Note: the PDK is modified. The flow below ran on IHP SG13G2 with a modified .lib file, in which the cells' delays, pin capacitances and power were randomly rescaled. The results are therefore not those of the original IHP SG13G2. The other PDK files (.lef, .gds, wire RC) are unchanged.

===== src/rtl/seq_pkg.sv =====
// Shared encodings for the multi-cycle RV32 subset sequencer: opcode fields,
// FSM states, datapath select codes and the instruction-class enum.
package seq_pkg;

    localparam logic [6:0] OPC_OP     = 7'b0110011;
    localparam logic [6:0] OPC_OP_IMM = 7'b0010011;
    localparam logic [6:0] OPC_LOAD   = 7'b0000011;
    localparam logic [6:0] OPC_STORE  = 7'b0100011;
    localparam logic [6:0] OPC_BRANCH = 7'b1100011;
    localparam logic [6:0] OPC_JAL    = 7'b1101111;

    localparam logic [2:0] F3_ADDI    = 3'b000;
    localparam logic [2:0] F3_WORD    = 3'b010;
    localparam logic [2:0] F3_BEQ     = 3'b000;
    localparam logic [2:0] F3_BNE     = 3'b001;

    localparam logic [6:0] F7_ADD     = 7'b0000000;
    localparam logic [6:0] F7_SUB     = 7'b0100000;

    typedef enum logic [2:0] {
        ST_FETCH  = 3'd0,
        ST_DECODE = 3'd1,
        ST_EXEC   = 3'd2,
        ST_MEM    = 3'd3,
        ST_BRANCH = 3'd4,
        ST_WB     = 3'd5,
        ST_TRAP   = 3'd6
    } state_e;

    localparam logic [1:0] IMM_I  = 2'b00;
    localparam logic [1:0] IMM_S  = 2'b01;
    localparam logic [1:0] IMM_B  = 2'b10;
    localparam logic [1:0] IMM_J  = 2'b11;

    localparam logic [1:0] WB_MEM = 2'b00;
    localparam logic [1:0] WB_ALU = 2'b01;
    localparam logic [1:0] WB_PC4 = 2'b10;

    typedef enum logic [2:0] {
        CL_R    = 3'd0,
        CL_ADDI = 3'd1,
        CL_LW   = 3'd2,
        CL_SW   = 3'd3,
        CL_BR   = 3'd4,
        CL_JAL  = 3'd5,
        CL_ILL  = 3'd6
    } iclass_e;

    typedef struct packed {
        logic       alu_add;
        logic       asel;
        logic       bsel;
        logic [1:0] immsel;
    } alu_ctl_t;

    // ALU operand/operation selects set up in EXEC and held through MEM/WB.
    function automatic alu_ctl_t class_alu_ctl(input iclass_e cls, input logic is_sub);
        alu_ctl_t ctl;
        ctl = '{alu_add: 1'b0, asel: 1'b0, bsel: 1'b0, immsel: IMM_I};
        case (cls)
            CL_R:    ctl.alu_add = !is_sub;
            CL_ADDI: begin
                ctl.alu_add = 1'b1;
                ctl.bsel    = 1'b1;
            end
            CL_LW:   begin
                ctl.alu_add = 1'b1;
                ctl.bsel    = 1'b1;
            end
            CL_SW:   begin
                ctl.alu_add = 1'b1;
                ctl.bsel    = 1'b1;
                ctl.immsel  = IMM_S;
            end
            CL_JAL:  begin
                ctl.alu_add = 1'b1;
                ctl.asel    = 1'b1;
                ctl.bsel    = 1'b1;
                ctl.immsel  = IMM_J;
            end
            default: ctl.alu_add = 1'b0;
        endcase
        return ctl;
    endfunction

endpackage


===== src/rtl/seq_decode.sv =====
// Combinational instruction classifier: maps opcode/funct3/funct7 of the
// instruction register onto an instruction class, flagging anything undecodable.
module seq_decode
    import seq_pkg::*;
(
    input  logic [6:0] i_opcode,
    input  logic [2:0] i_funct3,
    input  logic [6:0] i_funct7,
    output iclass_e    o_class,
    output logic       o_illegal,
    output logic       o_sub,
    output logic       o_bne
);

    always_comb begin
        o_class = CL_ILL;
        case (i_opcode)
            OPC_OP: begin
                if (i_funct7 == F7_ADD || i_funct7 == F7_SUB) begin
                    o_class = CL_R;
                end
            end
            OPC_OP_IMM: begin
                if (i_funct3 == F3_ADDI) begin
                    o_class = CL_ADDI;
                end
            end
            OPC_LOAD: begin
                if (i_funct3 == F3_WORD) begin
                    o_class = CL_LW;
                end
            end
            OPC_STORE: begin
                if (i_funct3 == F3_WORD) begin
                    o_class = CL_SW;
                end
            end
            OPC_BRANCH: begin
                if (i_funct3 == F3_BEQ || i_funct3 == F3_BNE) begin
                    o_class = CL_BR;
                end
            end
            OPC_JAL: o_class = CL_JAL;
            default: o_class = CL_ILL;
        endcase
    end

    assign o_illegal = (o_class == CL_ILL);
    assign o_sub     = (i_funct7 == F7_SUB);
    assign o_bne     = (i_funct3 == F3_BNE);

endmodule


===== src/rtl/multicycle_sequencer.sv =====
// Multi-cycle control FSM for the RV32 add/sub/addi/lw/sw/beq/bne/jal datapath.
// Define SEQ_PERF_EN to build the cycle/retire performance counters.
module multicycle_sequencer
    import seq_pkg::*;
#(
    parameter int CNT_W = 32
) (
    input  logic             clk,
    input  logic             rst_n,
    input  logic [31:0]      instr,
    input  logic             zero,
    input  logic             mem_ack,
    output logic             mem_req,
    output logic             mem_we,
    output logic             mem_addr_sel,
    output logic             ir_load,
    output logic             pc_we,
    output logic             pc_sel,
    output logic             rf_we,
    output logic             alu_add,
    output logic             asel,
    output logic             bsel,
    output logic [1:0]       immsel,
    output logic [1:0]       wbsel,
    output logic [2:0]       state_o,
    output logic             illegal,
    output logic             retire,
    output logic [CNT_W-1:0] cycle_cnt,
    output logic [CNT_W-1:0] retire_cnt
);

    state_e   r_state;
    state_e   w_state_next;
    logic     r_taken;
    iclass_e  w_class;
    logic     w_illegal;
    logic     w_sub;
    logic     w_bne;
    alu_ctl_t w_alu;

    // Register specifiers belong to the datapath; the sequencer never looks at them.
    logic w_unused_reg_fields;
    assign w_unused_reg_fields = ^{instr[24:15], instr[11:7]};

    seq_decode u_decode (
        .i_opcode  (instr[6:0]),
        .i_funct3  (instr[14:12]),
        .i_funct7  (instr[31:25]),
        .o_class   (w_class),
        .o_illegal (w_illegal),
        .o_sub     (w_sub),
        .o_bne     (w_bne)
    );

    assign w_alu = class_alu_ctl(w_class, w_sub);

    always_ff @(posedge clk or negedge rst_n) begin
        if (!rst_n) begin
            r_state <= ST_FETCH;
        end else begin
            r_state <= w_state_next;
        end
    end

    // Branch outcome is captured while the ALU compares rs1/rs2, so BRANCH
    // can reuse the ALU for the PC+imm target.
    always_ff @(posedge clk or negedge rst_n) begin
        if (!rst_n) begin
            r_taken <= 1'b0;
        end else if (r_state == ST_EXEC && w_class == CL_BR) begin
            r_taken <= zero ^ w_bne;
        end
    end

    always_comb begin
        w_state_next = r_state;
        case (r_state)
            ST_FETCH: begin
                if (mem_ack) begin
                    w_state_next = ST_DECODE;
                end
            end
            ST_DECODE: begin
                w_state_next = w_illegal ? ST_TRAP : ST_EXEC;
            end
            ST_EXEC: begin
                case (w_class)
                    CL_R, CL_ADDI, CL_JAL: w_state_next = ST_WB;
                    CL_LW, CL_SW:          w_state_next = ST_MEM;
                    CL_BR:                 w_state_next = ST_BRANCH;
                    default:               w_state_next = ST_TRAP;
                endcase
            end
            ST_MEM: begin
                if (mem_ack) begin
                    w_state_next = (w_class == CL_LW) ? ST_WB : ST_FETCH;
                end
            end
            ST_BRANCH: w_state_next = ST_FETCH;
            ST_WB:     w_state_next = ST_FETCH;
            ST_TRAP:   w_state_next = ST_TRAP;
            default:   w_state_next = ST_FETCH;
        endcase
    end

    always_comb begin
        mem_req      = 1'b0;
        mem_we       = 1'b0;
        mem_addr_sel = 1'b0;
        ir_load      = 1'b0;
        pc_we        = 1'b0;
        pc_sel       = 1'b0;
        rf_we        = 1'b0;
        alu_add      = 1'b0;
        asel         = 1'b0;
        bsel         = 1'b0;
        immsel       = IMM_I;
        wbsel        = WB_ALU;
        illegal      = 1'b0;
        retire       = 1'b0;
        case (r_state)
            ST_FETCH: begin
                // Reset parks the FSM here, so the request is held off until rst_n releases.
                mem_req = rst_n;
                ir_load = rst_n & mem_ack;
            end
            ST_EXEC: begin
                alu_add = w_alu.alu_add;
                asel    = w_alu.asel;
                bsel    = w_alu.bsel;
                immsel  = w_alu.immsel;
            end
            ST_MEM: begin
                mem_req      = 1'b1;
                mem_addr_sel = 1'b1;
                mem_we       = (w_class == CL_SW);
                alu_add      = w_alu.alu_add;
                asel         = w_alu.asel;
                bsel         = w_alu.bsel;
                immsel       = w_alu.immsel;
                if (mem_ack && w_class == CL_SW) begin
                    pc_we  = 1'b1;
                    retire = 1'b1;
                end
            end
            ST_BRANCH: begin
                asel    = 1'b1;
                bsel    = 1'b1;
                immsel  = IMM_B;
                alu_add = 1'b1;
                pc_we   = 1'b1;
                pc_sel  = r_taken;
                retire  = 1'b1;
            end
            ST_WB: begin
                alu_add = w_alu.alu_add;
                asel    = w_alu.asel;
                bsel    = w_alu.bsel;
                immsel  = w_alu.immsel;
                rf_we   = 1'b1;
                pc_we   = 1'b1;
                retire  = 1'b1;
                case (w_class)
                    CL_LW:   wbsel = WB_MEM;
                    CL_JAL:  wbsel = WB_PC4;
                    default: wbsel = WB_ALU;
                endcase
                pc_sel  = (w_class == CL_JAL);
            end
            ST_TRAP: illegal = 1'b1;
            default: illegal = 1'b0;
        endcase
    end

    assign state_o = r_state;

`ifdef SEQ_PERF_EN
    logic [CNT_W-1:0] r_cycle_cnt;
    logic [CNT_W-1:0] r_retire_cnt;

    always_ff @(posedge clk or negedge rst_n) begin
        if (!rst_n) begin
            r_cycle_cnt  <= '0;
            r_retire_cnt <= '0;
        end else begin
            r_cycle_cnt <= r_cycle_cnt + CNT_W'(1);
            if (retire) begin
                r_retire_cnt <= r_retire_cnt + CNT_W'(1);
            end
        end
    end

    assign cycle_cnt  = r_cycle_cnt;
    assign retire_cnt = r_retire_cnt;
`else
    assign cycle_cnt  = '0;
    assign retire_cnt = '0;
`endif

endmodule


===== config.mk =====
export PLATFORM = ihp-sg13g2
export DESIGN_NAME = multicycle_sequencer
export DESIGN_NICKNAME = d
export VERILOG_FILES = /design/src/rtl/seq_pkg.sv /design/src/rtl/seq_decode.sv /design/src/rtl/multicycle_sequencer.sv
export SDC_FILE = /design/constraint.sdc
export NUM_CORES = 1
export LEC_CHECK = 0
export ABC_AREA = 1
export BUFFER_PORTS_ARGS = -buffer_cell sg13g2_buf_2
export CAP_MARGIN = 15
export CORE_UTILIZATION = 30
export CTS_CLUSTER_SIZE = 4
export DETAILED_ROUTE_END_ITERATION = 7
export LIB_FILES = /design/modified/sg13g2_stdcell_typ_1p20V_25C.lib
export PLACE_DENSITY = 0.7
export RECOVER_POWER = 100
export SYNTH_ARGS = -nofsm -noshare
export SYNTH_HDL_FRONTEND = slang
export SYNTH_SLANG_ARGS = --single-unit

===== constraint.sdc =====
create_clock -name clk -period 1.6 [get_ports clk]
set_input_delay 0.16 -clock clk [delete_from_list [all_inputs] [get_ports clk]]
set_output_delay 0.16 -clock clk [all_outputs]
set_load 0.05 [all_outputs]

===== ihp-sg13g2_excerpts/config.mk =====
# Some lines of ihp-sg13g2/config.mk
# The design's config.mk overrides what is set with ?=.
export DONT_USE_CELLS += \
sg13g2_lgcp_1 \
sg13g2_sighold \
sg13g2_slgcp_1 \
sg13g2_dfrbp_2
export IO_PLACER_V ?= Metal2
export IO_PLACER_H ?= Metal3
export CORE_MARGIN ?= 17.5
export PLACE_DENSITY ?= 0.65
export MIN_ROUTING_LAYER    ?= Metal2
export MAX_ROUTING_LAYER    ?= Metal5

===== ihp-sg13g2_excerpts/tech.lef =====
# Some lines of ihp-sg13g2/lef/sg13g2_tech.lef
LAYER Metal2
  TYPE ROUTING ;
  DIRECTION VERTICAL ;
  PITCH 0.48 ;
  WIDTH 0.20 ;
END Metal2
LAYER Metal3
  TYPE ROUTING ;
  DIRECTION HORIZONTAL ;
  PITCH 0.42 ;
  WIDTH 0.20 ;
END Metal3
LAYER Metal4
  TYPE ROUTING ;
  DIRECTION VERTICAL ;
  PITCH 0.48 ;
  WIDTH 0.20 ;
END Metal4
LAYER Metal5
  TYPE ROUTING ;
  DIRECTION HORIZONTAL ;
  PITCH 0.42 ;
  WIDTH 0.20 ;
END Metal5
# Some lines of ihp-sg13g2/lef/sg13g2_stdcell.lef
SITE CoreSite
  CLASS CORE ;
  SIZE 0.48 BY 3.78 ;
END CoreSite

===== ihp-sg13g2_excerpts/setRC.tcl =====
# Some lines of ihp-sg13g2/setRC.tcl
# Resistance in kohm and capacitance in pF, per um of wire. Final timing uses extracted values instead.
set_layer_rc -layer Metal2 -resistance 2.53519E-03 -capacitance 1.69121E-04
set_layer_rc -layer Metal3 -resistance 1.54329E-03 -capacitance 1.82832E-04
set_layer_rc -layer Metal4 -resistance 6.31424E-04 -capacitance 1.66454E-04
set_layer_rc -layer Metal5 -resistance 6.84051E-04 -capacitance 8.57431E-05
set_wire_rc -signal -resistance 2.07259E-03 -capacitance 1.73072E-04
set_wire_rc -clock -resistance 2.48603E-03 -capacitance 1.44812E-04

===== ihp-sg13g2_excerpts/modified/cells.lib =====
/* modified .lib (not the original values) */
/* An excerpt, not the whole library; the values are the modified ones that the flow read. It holds,
   for a selection of cell families, the type with the most total area after synthesis of run 1.
   Some cells of the worst setup path after layout of run 1 are included. Some of that path's arcs
   have their delay table, with only the index points near the path's slews and loads. Of an arc's
   conditions, only those that set its delay on the path are kept. The other tables are samples, cut
   to their first index points. Everything else is left out. */
/* /design/modified/sg13g2_stdcell_typ_1p20V_25C.lib (modified) */
library (sg13g2_stdcell_typ_1p20V_25C) {
  delay_model : table_lookup;
  capacitive_load_unit (1,pf);
  leakage_power_unit : "1pW";
  time_unit : "1ns";
  voltage_unit : "1V";
  nom_voltage : 1.2;
  power_lut_template (POWER_7x7ds1) {
    variable_1 : input_transition_time;
    variable_2 : total_output_net_capacitance;
  }
  lu_table_template (TIMING_DELAY_7x7ds1) {
    variable_1 : input_net_transition;
    variable_2 : total_output_net_capacitance;
  }
  power_lut_template (passive_POWER_7x1ds1) {
    variable_1 : input_transition_time;
  }
  cell (sg13g2_a21oi_1) {
    area : 9.072;
    cell_leakage_power : 105.319;
    pin (Y) {
      direction : "output";
      function : "!((A1*A2)+B1)";
      timing () {
        related_pin : "B1";
        timing_sense : negative_unate;
        timing_type : combinational;
        when : "(A1 * !A2)";
        cell_fall (TIMING_DELAY_7x7ds1) {
          index_1 ("0.0186, 0.0966");
          index_2 ("0.001, 0.0234, 0.039");
          values ( \
            "0.0233742, 0.0780708, 0.114534", \
            "0.0462509, 0.126549, 0.166196" \
          );
        }
      }
    }
    pin (A1) {
      direction : "input";
      capacitance : 0.00259197;
      rise_capacitance : 0.00256789;
      fall_capacitance : 0.00261605;
    }
    pin (A2) {
      direction : "input";
      capacitance : 0.00262256;
      rise_capacitance : 0.00266241;
      fall_capacitance : 0.00258272;
    }
    pin (B1) {
      direction : "input";
      capacitance : 0.00247533;
      rise_capacitance : 0.00253597;
      fall_capacitance : 0.0024147;
    }
  }
  cell (sg13g2_and2_1) {
    area : 9.072;
    cell_leakage_power : 101.831;
    pin (X) {
      direction : "output";
      function : "(A*B)";
      timing () {
        related_pin : "A";
        timing_sense : positive_unate;
        timing_type : combinational;
        cell_rise (TIMING_DELAY_7x7ds1) {
          index_1 ("0.0186, 0.0966");
          index_2 ("0.001, 0.0234, 0.039");
          values ( \
            "0.0444193, 0.0905049, 0.119786", \
            "0.0659864, 0.112724, 0.141954" \
          );
        }
      }
    }
    pin (A) {
      direction : "input";
      capacitance : 0.00216118;
      rise_capacitance : 0.00216271;
      fall_capacitance : 0.00215963;
    }
    pin (B) {
      direction : "input";
      capacitance : 0.0021557;
      rise_capacitance : 0.00220107;
      fall_capacitance : 0.00211033;
    }
  }
  cell (sg13g2_buf_1) {
    area : 7.2576;
    cell_leakage_power : 69.4997;
    pin (X) {
      direction : "output";
      function : "A";
      timing () {
        related_pin : "A";
        timing_sense : positive_unate;
        timing_type : combinational;
        cell_rise (TIMING_DELAY_7x7ds1) {
          index_1 ("0.0186, 0.0966");
          index_2 ("0.039, 0.0648");
          values ( \
            "0.163658, 0.237744", \
            "0.198661, 0.272631" \
          );
        }
      }
      internal_power () {
        related_pin : "A";
        rise_power (POWER_7x7ds1) {
          index_1 ("0.0186, 0.0966");
          index_2 ("0.001, 0.0234, 0.039");
          values ( \
            "0.00291435, 0.00312345, 0.00311808", \
            "0.00277596, 0.00294735, 0.00298651" \
          );
        }
      }
    }
    pin (A) {
      direction : "input";
      capacitance : 0.00181071;
      rise_capacitance : 0.00183418;
      fall_capacitance : 0.00178724;
    }
  }
  cell (sg13g2_dfrbpq_1) {
    area : 48.9888;
    cell_leakage_power : 433.939;
    pin (Q) {
      direction : "output";
      function : "IQ";
      timing () {
        related_pin : "CLK";
        timing_sense : non_unate;
        timing_type : rising_edge;
        cell_fall (TIMING_DELAY_7x7ds1) {
          index_1 ("0.0186, 0.0966, 0.174");
          index_2 ("0.0234, 0.039");
          values ( \
            "0.179841, 0.209609", \
            "0.212294, 0.242179", \
            "0.234012, 0.263864" \
          );
        }
      }
    }
    pin (CLK) {
      direction : "input";
      capacitance : 0.00332362;
      rise_capacitance : 0.00356322;
      fall_capacitance : 0.00304408;
      internal_power () {
        rise_power (passive_POWER_7x1ds1) {
          index_1 ("0.0186, 0.0966, 0.174");
          values ( \
            "0.00751182, 0.00724914, 0.00726709" \
          );
        }
      }
    }
    pin (D) {
      direction : "input";
      capacitance : 0.00170354;
      rise_capacitance : 0.00169144;
      fall_capacitance : 0.00171566;
    }
    pin (RESET_B) {
      direction : "input";
      capacitance : 0.00610399;
      rise_capacitance : 0.00611591;
      fall_capacitance : 0.00609406;
    }
    ff (IQ,IQN) {
      clear : "RESET_B'";
      clocked_on : "CLK";
      next_state : "D";
    }
  }
  cell (sg13g2_inv_1) {
    area : 5.4432;
    cell_leakage_power : 39.062;
    pin (Y) {
      direction : "output";
      function : "!(A)";
    }
    pin (A) {
      direction : "input";
      capacitance : 0.00312552;
      rise_capacitance : 0.00318193;
      fall_capacitance : 0.00306912;
    }
  }
  cell (sg13g2_inv_2) {
    area : 7.2576;
    pin (Y) {
      direction : "output";
      function : "!(A)";
      timing () {
        related_pin : "A";
        timing_sense : negative_unate;
        timing_type : combinational;
        cell_rise (TIMING_DELAY_7x7ds1) {
          index_1 ("0.0966, 0.174, 0.3294");
          index_2 ("0.001, 0.0468, 0.078");
          values ( \
            "0.028614, 0.107709, 0.145942", \
            "0.0351275, 0.136089, 0.178911", \
            "0.0429032, 0.180274, 0.234223" \
          );
        }
      }
    }
    pin (A) {
      direction : "input";
      capacitance : 0.00618562;
      rise_capacitance : 0.00629628;
      fall_capacitance : 0.00607495;
    }
  }
  cell (sg13g2_nand2_1) {
    area : 7.2576;
    cell_leakage_power : 87.7452;
    pin (Y) {
      direction : "output";
      function : "!(A*B)";
      internal_power () {
        related_pin : "B";
        rise_power (POWER_7x7ds1) {
          index_1 ("0.0186, 0.0966");
          index_2 ("0.001, 0.0234, 0.039");
          values ( \
            "0.00109335, 0.00117604, 0.00116221", \
            "0.00100784, 0.00109974, 0.00110265" \
          );
        }
      }
    }
    pin (A) {
      direction : "input";
      capacitance : 0.00317452;
      rise_capacitance : 0.0032204;
      fall_capacitance : 0.00312864;
    }
    pin (B) {
      direction : "input";
      capacitance : 0.00327593;
      rise_capacitance : 0.00340563;
      fall_capacitance : 0.00314622;
    }
  }
  cell (sg13g2_nand3_1) {
    area : 9.072;
    pin (Y) {
      direction : "output";
      function : "!(A*B*C)";
      timing () {
        related_pin : "A";
        timing_sense : negative_unate;
        timing_type : combinational;
        cell_fall (TIMING_DELAY_7x7ds1) {
          index_1 ("0.0186, 0.0966");
          index_2 ("0.001, 0.0234");
          values ( \
            "0.0342651, 0.14059", \
            "0.0541481, 0.169323" \
          );
        }
      }
    }
    pin (A) {
      direction : "input";
      capacitance : 0.00316775;
      rise_capacitance : 0.00320731;
      fall_capacitance : 0.00312818;
    }
    pin (B) {
      direction : "input";
      capacitance : 0.00331044;
      rise_capacitance : 0.0034264;
      fall_capacitance : 0.00319448;
    }
    pin (C) {
      direction : "input";
      capacitance : 0.00327709;
      rise_capacitance : 0.00341028;
      fall_capacitance : 0.0031439;
    }
  }
  cell (sg13g2_nor2_1) {
    area : 7.2576;
    cell_leakage_power : 87.8989;
    pin (Y) {
      direction : "output";
      function : "!(A+B)";
      timing () {
        related_pin : "A";
        timing_sense : negative_unate;
        timing_type : combinational;
        cell_rise (TIMING_DELAY_7x7ds1) {
          index_1 ("0.0186, 0.0966, 0.174");
          index_2 ("0.001, 0.0234, 0.039");
          values ( \
            "0.0494985, 0.204042, 0.309981", \
            "0.0774205, 0.240767, 0.347063", \
            "0.0925922, 0.272811, 0.380463" \
          );
        }
      }
    }
    pin (A) {
      direction : "input";
      capacitance : 0.00349678;
      rise_capacitance : 0.00346401;
      fall_capacitance : 0.00352956;
    }
    pin (B) {
      direction : "input";
      capacitance : 0.00335692;
      rise_capacitance : 0.00344169;
      fall_capacitance : 0.00327214;
    }
  }
  cell (sg13g2_o21ai_1) {
    area : 9.072;
    cell_leakage_power : 124.107;
    pin (Y) {
      direction : "output";
      function : "!((A1+A2)*B1)";
      timing () {
        related_pin : "A1";
        timing_sense : negative_unate;
        timing_type : combinational;
        cell_rise (TIMING_DELAY_7x7ds1) {
          index_1 ("0.0186, 0.0966");
          index_2 ("0.001, 0.0234, 0.039");
          values ( \
            "0.0621626, 0.207973, 0.307815", \
            "0.0886739, 0.23811, 0.338215" \
          );
        }
      }
    }
    pin (A1) {
      direction : "input";
      capacitance : 0.00401214;
      rise_capacitance : 0.00412237;
      fall_capacitance : 0.00390191;
    }
    pin (A2) {
      direction : "input";
      capacitance : 0.00397531;
      rise_capacitance : 0.00419777;
      fall_capacitance : 0.00375286;
    }
    pin (B1) {
      direction : "input";
      capacitance : 0.00381946;
      rise_capacitance : 0.00392655;
      fall_capacitance : 0.00371237;
    }
  }
  cell (sg13g2_tielo) {
    area : 7.2576;
    cell_leakage_power : 56.1126;
    pin (L_LO) {
      direction : "output";
      function : "0";
    }
  }
  cell (sg13g2_xnor2_1) {
    area : 14.5152;
    cell_leakage_power : 151.918;
    pin (Y) {
      direction : "output";
      function : "!(A^B)";
      timing () {
        related_pin : "A";
        timing_sense : non_unate;
        timing_type : combinational;
        cell_rise (TIMING_DELAY_7x7ds1) {
          index_1 ("0.0186, 0.0966, 0.174");
          index_2 ("0.001, 0.0234, 0.039");
          values ( \
            "0.0435169, 0.149132, 0.221078", \
            "0.0655502, 0.174866, 0.247103", \
            "0.0792378, 0.197094, 0.269954" \
          );
        }
      }
    }
    pin (A) {
      direction : "input";
      capacitance : 0.0047223;
      rise_capacitance : 0.00475018;
      fall_capacitance : 0.00469442;
    }
    pin (B) {
      direction : "input";
      capacitance : 0.00427418;
      rise_capacitance : 0.00429207;
      fall_capacitance : 0.00425629;
    }
  }
}

# results with the modified .lib
# After elaboration in Yosys (flattened, before gate mapping)
# Cells that the tools add are included.
totals:
  register_bits: 4
  in_bits: 36
  output_inout_bits: 83
  wordCells: 73
op_classes:
  n_eq_ne: 23
  mux: 31
  n_bitwise: 2
  n_reduce_logical: 15
op_table:
  columns: ["op", "count"]
  rows:
  - ["3-bit 2-to-1 mux", 8]
  - ["7-bit by 6-bit equality test with 1-bit output, second input constant", 3]
  - ["3-bit equality test, second input constant", 6]
  - ["3-bit one-hot mux with 6 select lines", 1]
  - ["3-bit by 2-bit equality test with 1-bit output, second input constant", 5]
  - ["3-bit one-hot mux with 5 select lines", 1]
  - ["7-bit equality test, second input constant", 2]
  - ["1-bit one-hot mux with 2 select lines", 7]
  - ["2-bit one-hot mux with 2 select lines", 3]
  - ["3-bit by 1-bit equality test with 1-bit output, second input constant", 3]
  - ["3-bit logical NOT", 3]
  - ["3-bit one-hot mux with 3 select lines", 1]
  - ["1-bit 2-to-1 mux", 8]
  - ["7-bit by 2-bit equality test with 1-bit output, second input constant", 1]
  - ["7-bit by 5-bit equality test with 1-bit output, second input constant", 1]
  - ["7-bit logical NOT", 1]
  - ["3-bit OR reduction", 2]
  - ["2-bit 2-to-1 mux", 2]
  - ["2-bit inequality test, second input constant", 2]
  - ["2-bit OR reduction", 2]
  - ["4-bit OR reduction", 1]
  - ["1-bit logical AND", 2]
  - ["1-bit logical OR", 2]
  - ["2-bit AND reduction", 1]
  - ["other kinds (3)", 3]

# Depth between registers and ports, before layout
# Gate-level depths: netlist of run 1.
depth:
  ltp_word: 8
  ltp_mapped: 13
  depth_no_buf: 13

# Cells and area by module
# From an unflattened synthesis of run 1, not the netlist that was laid out.
hier_totals:
  hier_cells: 183
  area_unflattened_um2: 1681.9
by_module_without_submodules:
  columns: ["module", "instances", "cells_per_inst", "area_per_inst_um2", "seq_area_each_um2"]
  rows:
  - ["multicycle_sequencer", 1, 140, 1313.6, 196.0]
  - ["seq_decode", 1, 43, 368.3, 0.0]

# Least setup slack after synthesis of run 1
# No wires, ideal clock.
synth_timing:
  path_kind: "flip-flop to output port"
  startpoint: "reg r_state[2] (netlist: state_o[2])"
  endpoint: "out retire"
  t_arrival_ns: 1.609
  required_time_ns: 1.440
  path_slack_ns: -0.169
  stages_incl_launch_ff: 8
  path_buffers: 2
  path_cell_list: "dfrbpq_1 > buf_1 > inv_1 > nand3_1 > nor2_1 > nand2_1 > o21ai_1 > buf_1"
synth_via:
  elab_chain_cells: 3
  word_cells_on_any_way: 5
  classes_between: "eq/ne: 3; mux: 1; reduce/logical: 1"
synth_rtl:
  columns: ["element", "line_no", "rtl"]
  rows:
  - ["start: declaration", "multicycle_sequencer.sv:32", "state_e r_state;"]
  - ["start signal: assignment", "multicycle_sequencer.sv:61", "r_state <= w_state_next;"]
  - ["3-bit equality test", null, null]
  - ["2-bit OR reduction (no line)", null, null]
  - ["1-bit one-hot mux with 2 select lines *", null, null]
  - ["end: declaration", "multicycle_sequencer.sv:27", "output logic retire,"]
# Mark *: on every way between the ends. The rest lies on a longest branch, timed or not.

# Worst setup path in the final report of run 1
layout_timing:
  startpoint: "reg r_state[1] (netlist: state_o[1])"
  endpoint: "out alu_add"
layout_via:
  elab_chain_cells: 3
  word_cells_on_any_way: 6
  classes_between: "eq/ne: 4; mux: 1; reduce/logical: 1"
layout_rtl:
  columns: ["element", "line_no", "rtl"]
  rows:
  - ["3-bit by 2-bit equality test with 1-bit output or 3-bit equality test (tied branches)", "multicycle_sequencer.sv:121", "case (r_state)"]
  - ["3-bit OR reduction (no line)", null, null]
  - ["1-bit one-hot mux with 2 select lines *", "multicycle_sequencer.sv:121", null]
  - ["end: declaration", "multicycle_sequencer.sv:20", "output logic alu_add,"]
# Marked as above.

# Cells and area after synthesis of run 1, for the excerpt's cell types
synth_cell_usage:
  columns: ["lib_cell", "count", "total_area_um2"]
  rows:
  - ["buf_1", 67, 486.3]
  - ["dfrbpq_1", 4, 196.0]
  - ["nand2_1", 24, 174.2]
  - ["nand3_1", 18, 163.3]
  - ["inv_1", 18, 98.0]
  - ["and2_1", 8, 72.6]
  - ["nor2_1", 9, 65.3]
  - ["a21oi_1", 5, 45.4]
  - ["o21ai_1", 5, 45.4]
  - ["xnor2_1", 1, 14.5]
  - ["inv_2", 1, 7.3]
  - ["tielo", 1, 7.3]
  - ["types not in the excerpt (9)", 15, 163.3]
  - ["total", 176, 1538.6]

# Worst setup path after layout of run 1, arc by arc
# Extracted parasitics: loads include the wires, and delays are computed at the effective capacitance, not at the whole load.
layout_path_start:
  path_kind: "flip-flop to output port"
  launch_clock_arrival_ns: 0.1552
layout_arcs:
  columns: ["lib_cell", "arc", "edge_in_out", "input_wire_delay_ns", "input_slew_ns", "fanout", "output_load_pF", "cell_delay_ns", "out_arrival_ns"]
  rows:
  - ["dfrbpq_1", "CLK->Q", "rise->fall", 0.0000, 0.0280, 8, 0.0383, 0.2118, 0.3671]
  - ["inv_1", "A->Y", "fall->rise", 0.0004, 0.1053, 3, 0.0151, 0.0830, 0.4504]
  - ["nand3_1", "A->Y", "rise->fall", 0.0000, 0.0705, 3, 0.0161, 0.1228, 0.5733]
  - ["inv_2", "A->Y", "fall->rise", 0.0001, 0.1255, 3, 0.0092, 0.0467, 0.6202]
  - ["a21oi_1", "B1->Y", "rise->fall", 0.0000, 0.0366, 4, 0.0151, 0.0668, 0.6870]
  - ["a21oi_1", "B1->Y", "fall->rise", 0.0001, 0.1258, 1, 0.0061, 0.1170, 0.8042]
  - ["nand3_1", "C->Y", "rise->fall", 0.0001, 0.0948, 1, 0.0043, 0.0804, 0.8847]
  - ["nand3_1", "C->Y", "fall->rise", 0.0000, 0.0495, 1, 0.0027, 0.0381, 0.9229]
  - ["buf_1", "A->X", "rise->rise", 0.0000, 0.0380, 1, 0.0529, 0.2118, 1.1347]
layout_capture:
  t_arrival_ns: 1.1355
  required_time_ns: 1.4400
  path_slack_ns: 0.3045

# results with the modified .lib
==> run_results.csv, run 1 <==
group,metric,value,unit
timing,timing.fmax,772,MHz
floorplan,die_h,107,um
floorplan,dieArea,0.0114,sq mm
floorplan,num_io_pins,119,
pwr,pwr_density_cell,175,mW/mm^2
final_layout,syn2layout_area_growth,21.2,%
final_layout,mostFrequentLayoutCell,"tielo",
clock_tree,htreeDepth,1,
pwr,clkPwrFrac,18.2,%
setup_path,reg2regPathDepth,4,
clock_tree,cts_buffers,3,
clock_tree,clock_latency,0.16,ns
pwr,p_seq_share,26.6,%
yosys,synth_area,0.00154,sq mm
floorplan,rows,18,
timing,period_share,81.0,%
grt,globalRouteOverflowTotal,0,
yosys,synth_area_leaders,"buf_1 32%, dfrbpq_1 13%, nand2_1 11%, nand3_1 11%, inv_1 6.4%",
clock_tree,cts_resized,0,
pwr,combPwrFrac,55.2,%
floorplan,start_util,31.8,%
grt,grt_use_total,5.00,%
grt,grt_max_degree,9,
final_layout,antenna_cells,0,
setup_path,required,1.44,ns
pwr,p_leak,0.180,uW
timing,finalClockSkew,0.000928,ns
placement,dp_hpwl,3880,um
final_layout,postLayoutCoreUtil,38.6,%
pwr,p_int,132,uW
drt,ant_nets,0,
clock_tree,cts.clk_slew.worst_paths,0.03,ns
timing,setup_viol,0,
setup_path,setup.worst_path.class,"reg2out",
setup_path,slowest_stage,"dfrbpq_1",
placement,dp_slack,0.435,ns
setup_path,cp-start-kind,"register",
grt,antenna_found_initial,0,
drt,wirelength,4180,um
setup_path,timing.rr.end,"r_taken$_DFFE_PN0P_",
final_layout,nNetsFinal,251,
timing,rsz0062_at_grt,"no",
clock_tree,cts_root_buf,"buf_4",
drt,drc,0,
job,maxCapViolCount,0,
timing,finalMaxSlewViolations,0,
clock_tree,hold_buffers,0,
timing,whs,0.230,ns
setup_path,path_cells,"inv_1 > nand3_1 > inv_2 > a21oi_1 > a21oi_1 > nand3_1 > nand3_1 > buf_1",
timing,fin_ws,0.304,ns
yosys,seq_area_frac_synth,12.7,%
timing,fin_tns_setup,0,ns
timing,drv_fanout,0,
final_layout,final_cell_mix,"64 x tielo, 24 x nand2_1, 21 x buf_1",
status,status,"complete, no violations",
timing,worst_pin_slew,0.278,ns
yosys,synthDistinctLibCells,21,
floorplan,die_w,107,um
pwr,max-vdd-ir-drop,0.944,mV
clock_tree,cts_tree,"done",
drt,drt_iter0_markers,48,
setup_path,critPathTopFamily,"buffers and inverters",
drt,dr_total_vias,828,
yosys,synth_top_area_cell,"buf_1",
yosys,yosysWarnings,1,
pwr,p_switching,195,uW
final_layout,n_fill_cell,332,
timing,relSlewSlack,88.9,%
setup_path,worstSetupPathDepth,8,
clock_tree,clockBufferDepth,2,
floorplan,core,0.00483,sq mm
grt,grt_pass1_vias,957,
drt,drt-pass1-iter-count,4,
placement,io_buffers,39,
setup_path,path_buf_inv,3,
setup_path,end_kind,"primary output",
timing,finalCriticalPeriod,1.30,ns
final_layout,drive_gt1_share,13.1,%
yosys,netlist_instances,176,
clock_tree,cts.sinks,4,
setup_path,reg2reg_setup_slack,0.80,ns
setup_path,cp.arrival,1.14,ns
pwr,power_switching_share,59.6,%
setup_path,cp_common_cell,"nand3_1",
setup_path,cp-startpoint,"state_o[1]$_DFFE_PN0P_",
yosys,yosysTopAreaCellShare,31.6,%
yosys,avgSynthCellArea,8.74,sq um
yosys,ys_ff_latch,4,
min_path,worst_hold_path_type,"in2reg",
timing,hold_viol_final,0,
setup_path,cp-endpoint,"alu_add",
clock_tree,cts_setup_buffers,0,
placement,place.gp.congestion,0.589,
setup_path,crit_path_max_incr_delay,0.21,ns
grt,grt_pass1_wl,6200,um
drt,routed_via_density,3.89,
setup_path,crit_fanout,8,
drt,routedWlPerCell,19.6,um
setup_path,timing.rr.start,"state_o[1]$_DFFE_PN0P_",
pwr,power,327,uW
floorplan,taps,0,
==> cell type report <==
type                            count  area (sq um)  area share (%)
Inverter                           20           118            6.32
Timing Repair Buffer               39           316            16.9
Multi-Input combinational cell     83           728            39.0
Tie cell                           64           464            24.9
Clock buffer                        3          43.5            2.33
Sequential cell                     4           196            10.5
==> layer usage <==
layer   wire length (um)  vias up  global-route usage, %
Metal1                 -      491                      -
Metal5                 0        -                      0
Metal3              1970        4                   8.57
Metal2              2170      333                   11.6
Metal4                45        0                  0.217
==> flip-flops by register name (all words and copies together), names as in the netlist <==
signal / cells
state_o: 3
r_taken: 1
==> worst register-to-register path, stage delays in order (launching register included) <==
cell	delay (ns)
dfrbpq_1	0.23
inv_1	0.09
nor3_2	0.16
nand3_1	0.12
o21ai_1	0.10
==> cells by family (layout without fill, tap and decap cells) <==
logic type	after synthesis	count (layout)	share of synthesized area (%)
xor gates and xnor gates	1	1	0.943
buffers and inverters	88	62	39.7
DFF	4	4	12.7
and+or+nand+nor	70	70	38.6
AOI/OAI and AO/OA	12	12	7.55
other	1	64	0.472
==> power groups by stage <==
stage	Clock, uW	Combinational, uW	Sequential, uW
6_report	59.6	181	87.1
5_1_grt	67.0	192	87.0
4_1_cts	62.0	174	87.1
3_5_place_dp	0	173	87.8
3_3_place_gp	0	173	87.8
2_1_floorplan	0	174	87.8
==> worst min-delay path by stage <==
stage / to / depth (start not counted) / start
after detailed placement: r_taken$_DFFE_PN0P_ / 2 / r_taken$_DFFE_PN0P_
final: r_taken$_DFFE_PN0P_ / 3 / zero
after global placement: r_taken$_DFFE_PN0P_ / 2 / r_taken$_DFFE_PN0P_
after CTS: state_o[1]$_DFFE_PN0P_ / 1 / rst_n
after global routing: r_taken$_DFFE_PN0P_ / 3 / zero
after floorplan: r_taken$_DFFE_PN0P_ / 2 / r_taken$_DFFE_PN0P_
==> through the flow <==
step                cell area, sq um  std cells
finish                          1870        213
global route                    1870        213
CTS                             1900        213
detailed placement              1860        210
global placement                1860        210
floorplan                       2020        239
==> cells in the mapped netlist <==
master / n
dfrbpq_1: 4
o21ai_1: 5
nand4_1: 2
inv_2: 1
tielo: 1
nand2b_1: 3
nor3_1: 3
a21o_1: 2
nand3_1: 18
nand2_1: 24
and2_1: 8
inv_1: 18
nand2b_2: 1
buf_2: 1
nor2_2: 1
inv_4: 1
buf_1: 67
xnor2_1: 1
a21oi_1: 5
nor2_1: 9
nor3_2: 1
(Power assumes the default switching activity.)
==> run 2: changes to the inputs <==
--- a/config.mk
+++ b/config.mk
@@ -5,7 +5,7 @@
 export SDC_FILE = /design/constraint.sdc
 export NUM_CORES = 1
 export LEC_CHECK = 0
-export ABC_AREA = 1
+export ABC_AREA = 0
 export BUFFER_PORTS_ARGS = -buffer_cell sg13g2_buf_2
 export CAP_MARGIN = 15
 export CORE_UTILIZATION = 30
==> constraint.sdc (replaced) <==
create_clock -name clk -period 1.3 [get_ports clk]
set_input_delay 0.13 -clock clk [delete_from_list [all_inputs] [get_ports clk]]
set_output_delay 0.13 -clock clk [all_outputs]
set_load 0.05 [all_outputs]
# results with the modified .lib
==> run 2 against run 1 <==
Clock power grew 39%. Cell area grew 3.0%. Die area grew 0.32%. Non-clock buffer count grew 8. Combinational power grew to 4.6 times the previous value. Global-route usage is essentially flat. Sequential share of layout area shrank 0.21 points. Routed wire length grew 5.4%. Final cell count shrank 3.8%. Count of clock-buffer cells in the layout grew 1. Largest cell class unchanged.
==> run_results.csv, run 2 <==
group,metric,value,unit
clock_tree,cts_buffers,3,
timing,finalMaxSlewViolations,0,
timing,whs,0.186,ns
yosys,seq_area_frac_synth,12.7,%
floorplan,die_h,107,um
final_layout,antenna_cells,0,
setup_path,crit_fanout,5,
pwr,max-vdd-ir-drop,3.27,mV
clock_tree,hold_buffers,0,
drt,routed_via_density,4.02,
placement,io_buffers,39,
setup_path,reg2regPathDepth,5,
floorplan,taps,0,
timing,relSlewSlack,90.2,%
clock_tree,clock_latency,0.16,ns
yosys,ys_ff_latch,4,
pwr,p_leak,0.173,uW
timing,rsz0062_at_grt,"yes",
timing,timing.fmax,826,MHz
timing,drv_fanout,0,
final_layout,final_cell_mix,"64 x tielo, 27 x buf_2, 21 x buf_1",
drt,drt-pass1-iter-count,4,
yosys,netlist_instances,162,
grt,grt_max_degree,9,
drt,wirelength,4410,um
clock_tree,cts.clk_slew.worst_paths,0.03,ns
setup_path,timing.rr.end,"r_taken$_DFFE_PN0P_",
setup_path,reg2reg_setup_slack,0.36,ns
clock_tree,cts_root_buf,"buf_4",
grt,grt_pass1_wl,6270,um
floorplan,rows,18,
setup_path,cp-startpoint,"instr[13]",
yosys,post-synth-top-count-cell,"buf_1",
yosys,synth_area,0.00155,sq mm
floorplan,dieArea,0.0114,sq mm
timing,fin_tns_setup,0,ns
status,status,"complete, no violations",
yosys,synthTopCellsByCount,"67 x buf_1, 10 x nand2_1, 9 x inv_1, 9 x nor2_1, 8 x o21ai_1",
final_layout,mostFrequentLayoutCell,"tielo",
grt,globalRouteOverflowTotal,0,
min_path,whs_path_depth,3,
drt,drt_iter0_markers,35,
yosys,synth_top_area_cell,"buf_1",
floorplan,num_io_pins,119,
yosys,yosysWarnings,1,
drt,drc,0,
job,maxCapViolCount,0,
drt,dr_total_vias,824,
setup_path,cp.arrival,1.08,ns
yosys,yosysTopAreaCellShare,31.5,%
timing,worst_pin_slew,0.247,ns
timing,finalClockSkew,0.00250,ns
placement,dp_hpwl,4090,um
final_layout,syn2layout_area_growth,24.3,%
setup_path,cp-start-kind,"input pin",
grt,grt_pass1_vias,922,
timing,finalCriticalPeriod,1.21,ns
setup_path,timing.rr.start,"state_o[1]$_DFFE_PN0P_",
drt,ant_nets,0,
grt,grt_use_total,5.03,%
placement,place_area,0.00190,sq mm
yosys,synthDistinctLibCells,27,
final_layout,final_area,0.00192,sq mm
min_path,hold_end,"r_taken$_DFFE_PN0P_",
clock_tree,cts.sinks,4,
yosys,avgSynthCellArea,9.54,sq um
final_layout,drive_gt1_share,19.5,%
final_layout,largest_register_ffs,3,
floorplan,core,0.00487,sq mm
final_layout,nNetsFinal,242,
min_path,worst_hold_path_type,"in2reg",
setup_path,required,1.17,ns
floorplan,start_util,31.8,%
grt,antenna_found_initial,0,
setup_path,end_kind,"primary output",
timing,hold_viol_final,0,
setup_path,setup.worst_path.class,"in2out",
floorplan,die_w,107,um
yosys,synth_area_leaders,"buf_1 31%, dfrbpq_1 13%, nand2_1 4.7%, o21ai_1 4.7%, nor2_1 4.2%",
clock_tree,clockBufferDepth,2,
drt,routedWlPerCell,21.5,um
timing,setup_viol,0,
clock_tree,htreeDepth,1,
pwr,pwr_density_cell,576,mW/mm^2
timing,period_share,93.1,%
min_path,worstHoldStart,"zero",
placement,place.gp.congestion,0.570,
yosys,ys.flop_type,"dfrbpq_1",
clock_tree,cts_tree,"done",
run 2: cell types whose count changed after synthesis, moves of 3 or more:
cell     delta
nand2_1    -14
inv_1       -9
nor2b_1     +7
and2_1      -4
nand3_1    -12
o21ai_1     +3
run 2: repair_timing:
action                                  CTS  global route
endpoints found under the setup margin    0             2
setup buffers                             0             0
resized for setup                         0             1
run 2: area by class of cell:
type / count / area (sq um)
clock buffers: 4 / 50.8
fillers: 361 / 2940
inverters: 9 / 49.0
multi-input cells: 77 / 769
flip-flops and latches: 4 / 198
tie cells: 64 / 464
repair buffers: 47 / 390
run 2: worst max-delay path by stage:
stage,to,slack (ns),depth (start not counted)
floorplan,retire,-0.21,6
global placement,wbsel[0],0.10,6
detailed placement,wbsel[0],0.10,6
CTS,alu_add,0.06,7
global route,wbsel[0],-0.01,6
finish,wbsel[0],0.09,6
run 2: per-stage QoR:
stage | total power [uW] | util (%) | worst slack, ns | instances
after floorplan | 938 | - | -0.212 | 225
after global placement | 1040 | 39.0 | 0.102 | 201
after detailed placement | 1040 | 39.0 | 0.104 | 201
after CTS | 1130 | 40.0 | 0.0642 | 205
after global routing | 1190 | 39.5 | -0.0112 | 205
final | 1110 | 39.5 | 0.0899 | 205
run 2: critical path, cell delays in order:
cell and delay (ns):
buf_2 0.09, nor2b_1 0.13, nand4_1 0.22, nor3_1 0.25
o21ai_1 0.10, buf_2 0.15
run 2: kinds of logic (layout without fill, tap and decap cells):
group	count (synthesis)	in the layout	synth area share, %
other	1	64	0.469
multiplexers	2	2	2.35
buffers and inverters	80	60	38.3
AO/OA/AOI/OAI	20	20	13.0
XOR/XNOR	1	1	0.939
flip-flops	4	4	12.7
AND/OR/NAND/NOR	54	54	32.3
run 2: where the power goes:
group	switching [uW]	internal (uW)
sequential	34.0	164
clock	35.5	47.1
combinational	698	128
total	768	338
run 2: per-layer routing:
metal | GRT usage [%] | routed length [um] | vias to the layer above | part of all wire, %
Metal5 | 0 | 0 | - | 0
Metal4 | 0 | 6 | 0 | 0.14
Metal3 | 7.69 | 1860 | 4 | 42
Metal2 | 13.1 | 2540 | 334 | 58
Metal1 | - | - | 486 | -
==> run 3: changes to the inputs <==
--- a/config.mk
+++ b/config.mk
@@ -8,11 +8,13 @@
 export ABC_AREA = 0
 export BUFFER_PORTS_ARGS = -buffer_cell sg13g2_buf_2
 export CAP_MARGIN = 15
-export CORE_UTILIZATION = 30
+export CELL_PAD_IN_SITES_DETAIL_PLACEMENT = 0
+export CELL_PAD_IN_SITES_GLOBAL_PLACEMENT = 1
+export CORE_UTILIZATION = 22
 export CTS_CLUSTER_SIZE = 4
 export DETAILED_ROUTE_END_ITERATION = 7
 export LIB_FILES = /design/modified/sg13g2_stdcell_typ_1p20V_25C.lib
-export PLACE_DENSITY = 0.7
+export PLACE_DENSITY_LB_ADDON = 0.1
 export RECOVER_POWER = 100
 export SYNTH_ARGS = -nofsm -noshare
 export SYNTH_HDL_FRONTEND = slang
# results with the modified .lib
==> run 3 against run 2 <==
Clock skew down 0.0022 ns. First-iteration DRC count down 46%. Via count up 2.4%. Sequential power up 3%. Critical endpoint unchanged. Highest routed layer unchanged.
==> run_results.csv, run 3 (synthesis gave the netlist of run 2 again) <==
group,metric,value,unit
status,status,"complete, no violations",
floorplan,num_io_pins,119,
floorplan,die_h,119,um
clock_tree,cts_setup_buffers,0,
clock_tree,hold_buffers,0,
grt,grt_pass1_vias,930,
drt,route.metal4.wl,4,um
grt,antenna_found_initial,0,
final_layout,syn2layout_area_growth,25.1,%
placement,dp_slack,0.0971,ns
timing,relSlewSlack,90.7,%
setup_path,reg2reg_setup_slack,0.33,ns
setup_path,crit_path_max_incr_delay,0.15,ns
setup_path,cp-start-kind,"input pin",
timing,rsz0062_at_grt,"no",
grt,grt_max_degree,9,
setup_path,cp-startpoint,"instr[14]",
pwr,pwr_density_cell,579,mW/mm^2
clock_tree,cts_root_buf,"buf_4",
setup_path,required,1.17,ns
clock_tree,cts_buffers,3,
final_layout,nNetsFinal,243,
timing,hold_viol_final,0,
floorplan,dieArea,0.0141,sq mm
floorplan,taps,0,
final_layout,multi_input_area,773,sq um
timing,finalMaxSlewViolations,0,
final_layout,mostFrequentLayoutCell,"tielo",
setup_path,path_cells,"buf_2 > nor2_1 > nand4_1 > buf_1 > nor3_1 > buf_1 > o21ai_1 > buf_2",
floorplan,start_util,23.3,%
clock_tree,clockBufferDepth,2,
setup_path,end_kind,"primary output",
timing,worst_pin_slew,0.234,ns
setup_path,timing.rr.start,"state_o[1]$_DFFE_PN0P_",
timing,finalCriticalPeriod,1.19,ns
placement,io_buffers,39,
setup_path,cp.arrival,1.06,ns
final_layout,final_cell_mix,"64 x tielo, 27 x buf_2, 20 x buf_1",
clock_tree,cts_tree,"done",
timing,drv_fanout,0,
final_layout,final_area,0.00193,sq mm
drt,wl_metal2,2680,um
timing,timing.fmax,840,MHz
drt,topRoutingLayerUsed,"Metal4",
drt,routedWlPerCell,23.1,um
grt,grt_pass1_wl,6750,um
final_layout,seq_area,200,sq um
drt,dr_total_vias,844,
floorplan,rows,21,
grt,grt_use_total,4.35,%
final_layout,largest_register_ffs,3,
grt,globalRouteOverflowTotal,0,
placement,place_area,0.00191,sq mm
final_layout,n_fill_cell,500,
pwr,max-vdd-ir-drop,2.27,mV
timing,finalClockSkew,0.000311,ns
final_layout,antenna_cells,0,
drt,drt-pass1-iter-count,4,
drt,drc,0,
drt,wl_metal3,2050,um
setup_path,setup.worst_path.class,"in2out",
timing,setup_viol,0,
setup_path,slowest_stage,"nor2_1",
floorplan,core,0.00663,sq mm
clock_tree,cts.sinks,4,
setup_path,crit_fanout,5,
drt,routed_via_density,4.12,
job,maxCapViolCount,0,
placement,place.gp.congestion,0.545,
timing,period_share,91.5,%
clock_tree,cts.clk_slew.worst_paths,0.03,ns
min_path,worstHoldStart,"zero",
clock_tree,htreeDepth,1,
drt,drt_iter0_markers,19,
final_layout,drive_gt1_share,21.0,%
clock_tree,clock_latency,0.16,ns
drt,ant_nets,0,
min_path,worst_hold_path_type,"in2reg",
pwr,p_leak,0.279,uW
floorplan,die_w,119,um
drt,wirelength,4740,um
placement,dp_hpwl,4340,um
timing,fin_ws,0.110,ns
run 3: cell count changes in the layout (fill, tap and decap cells not counted):
cell,delta
dfrbpq_1,-1
nor2b_2,+1
nor2b_1,-1
buf_1,-1
dfrbpq_2,+1
buf_4,+1
run 3: metrics by stage:
step                total power, uW  utilization (%)  hold slack (ns)  TNS (ns)  cells
global placement               1050             28.7            0.243         0    202
detailed placement             1060             28.7            0.244         0    202
finish                         1120             29.2            0.194         0    205
global route                   1200             29.2            0.205         0    205
floorplan                       938                -            0.213    -0.416    225
CTS                            1130             29.4            0.181         0    205
run 3: what timing repair did:
action,CTS,global route
endpoints found under the setup margin,0,1
endpoints found under the hold margin,0,0
gates resized for setup,0,1
run 3: area by class of cell:
cell class / instances / share of cell area (%)
Clock buffer: 3 / 2.25
Inverter: 9 / 2.53
Multi-Input combinational cell: 77 / 40.0
Sequential cell: 4 / 10.3
Tie cell: 64 / 24.0
Timing Repair Buffer: 48 / 20.9
run 3: power breakdown:
group	total, uW	switching [uW]	internal, uW
registers	204	38.4	166
logic	842	711	131
clock network	73.9	31.0	42.6
run 3: worst paths after layout:
path | to | cells after the start
max | wbsel[0] | 8
min | r_taken$_DFFE_PN0P_ | 3
max reg2reg | r_taken$_DFFE_PN0P_ | 5
min reg2reg | r_taken$_DFFE_PN0P_ | 1
max in group asynchronous | state_o[0]$_DFFE_PN0P_ | 1
min in group asynchronous | state_o[2]$_DFFE_PN0P_ | 1
run 3: per-layer routing:
layer | up-vias | GRT usage, %
Metal2 | 357 | 11.3
Metal4 | 0 | 0
Metal3 | 2 | 6.66
Metal1 | 485 | -
Metal5 | - | 0
run 3: worst max-delay path, delay by kind of cell:
kind	cells	cell delay, ns
AOI/OAI and AO/OA	1	0.06
buffers and inverters	4	0.47
and+or+nand+nor	3	0.38
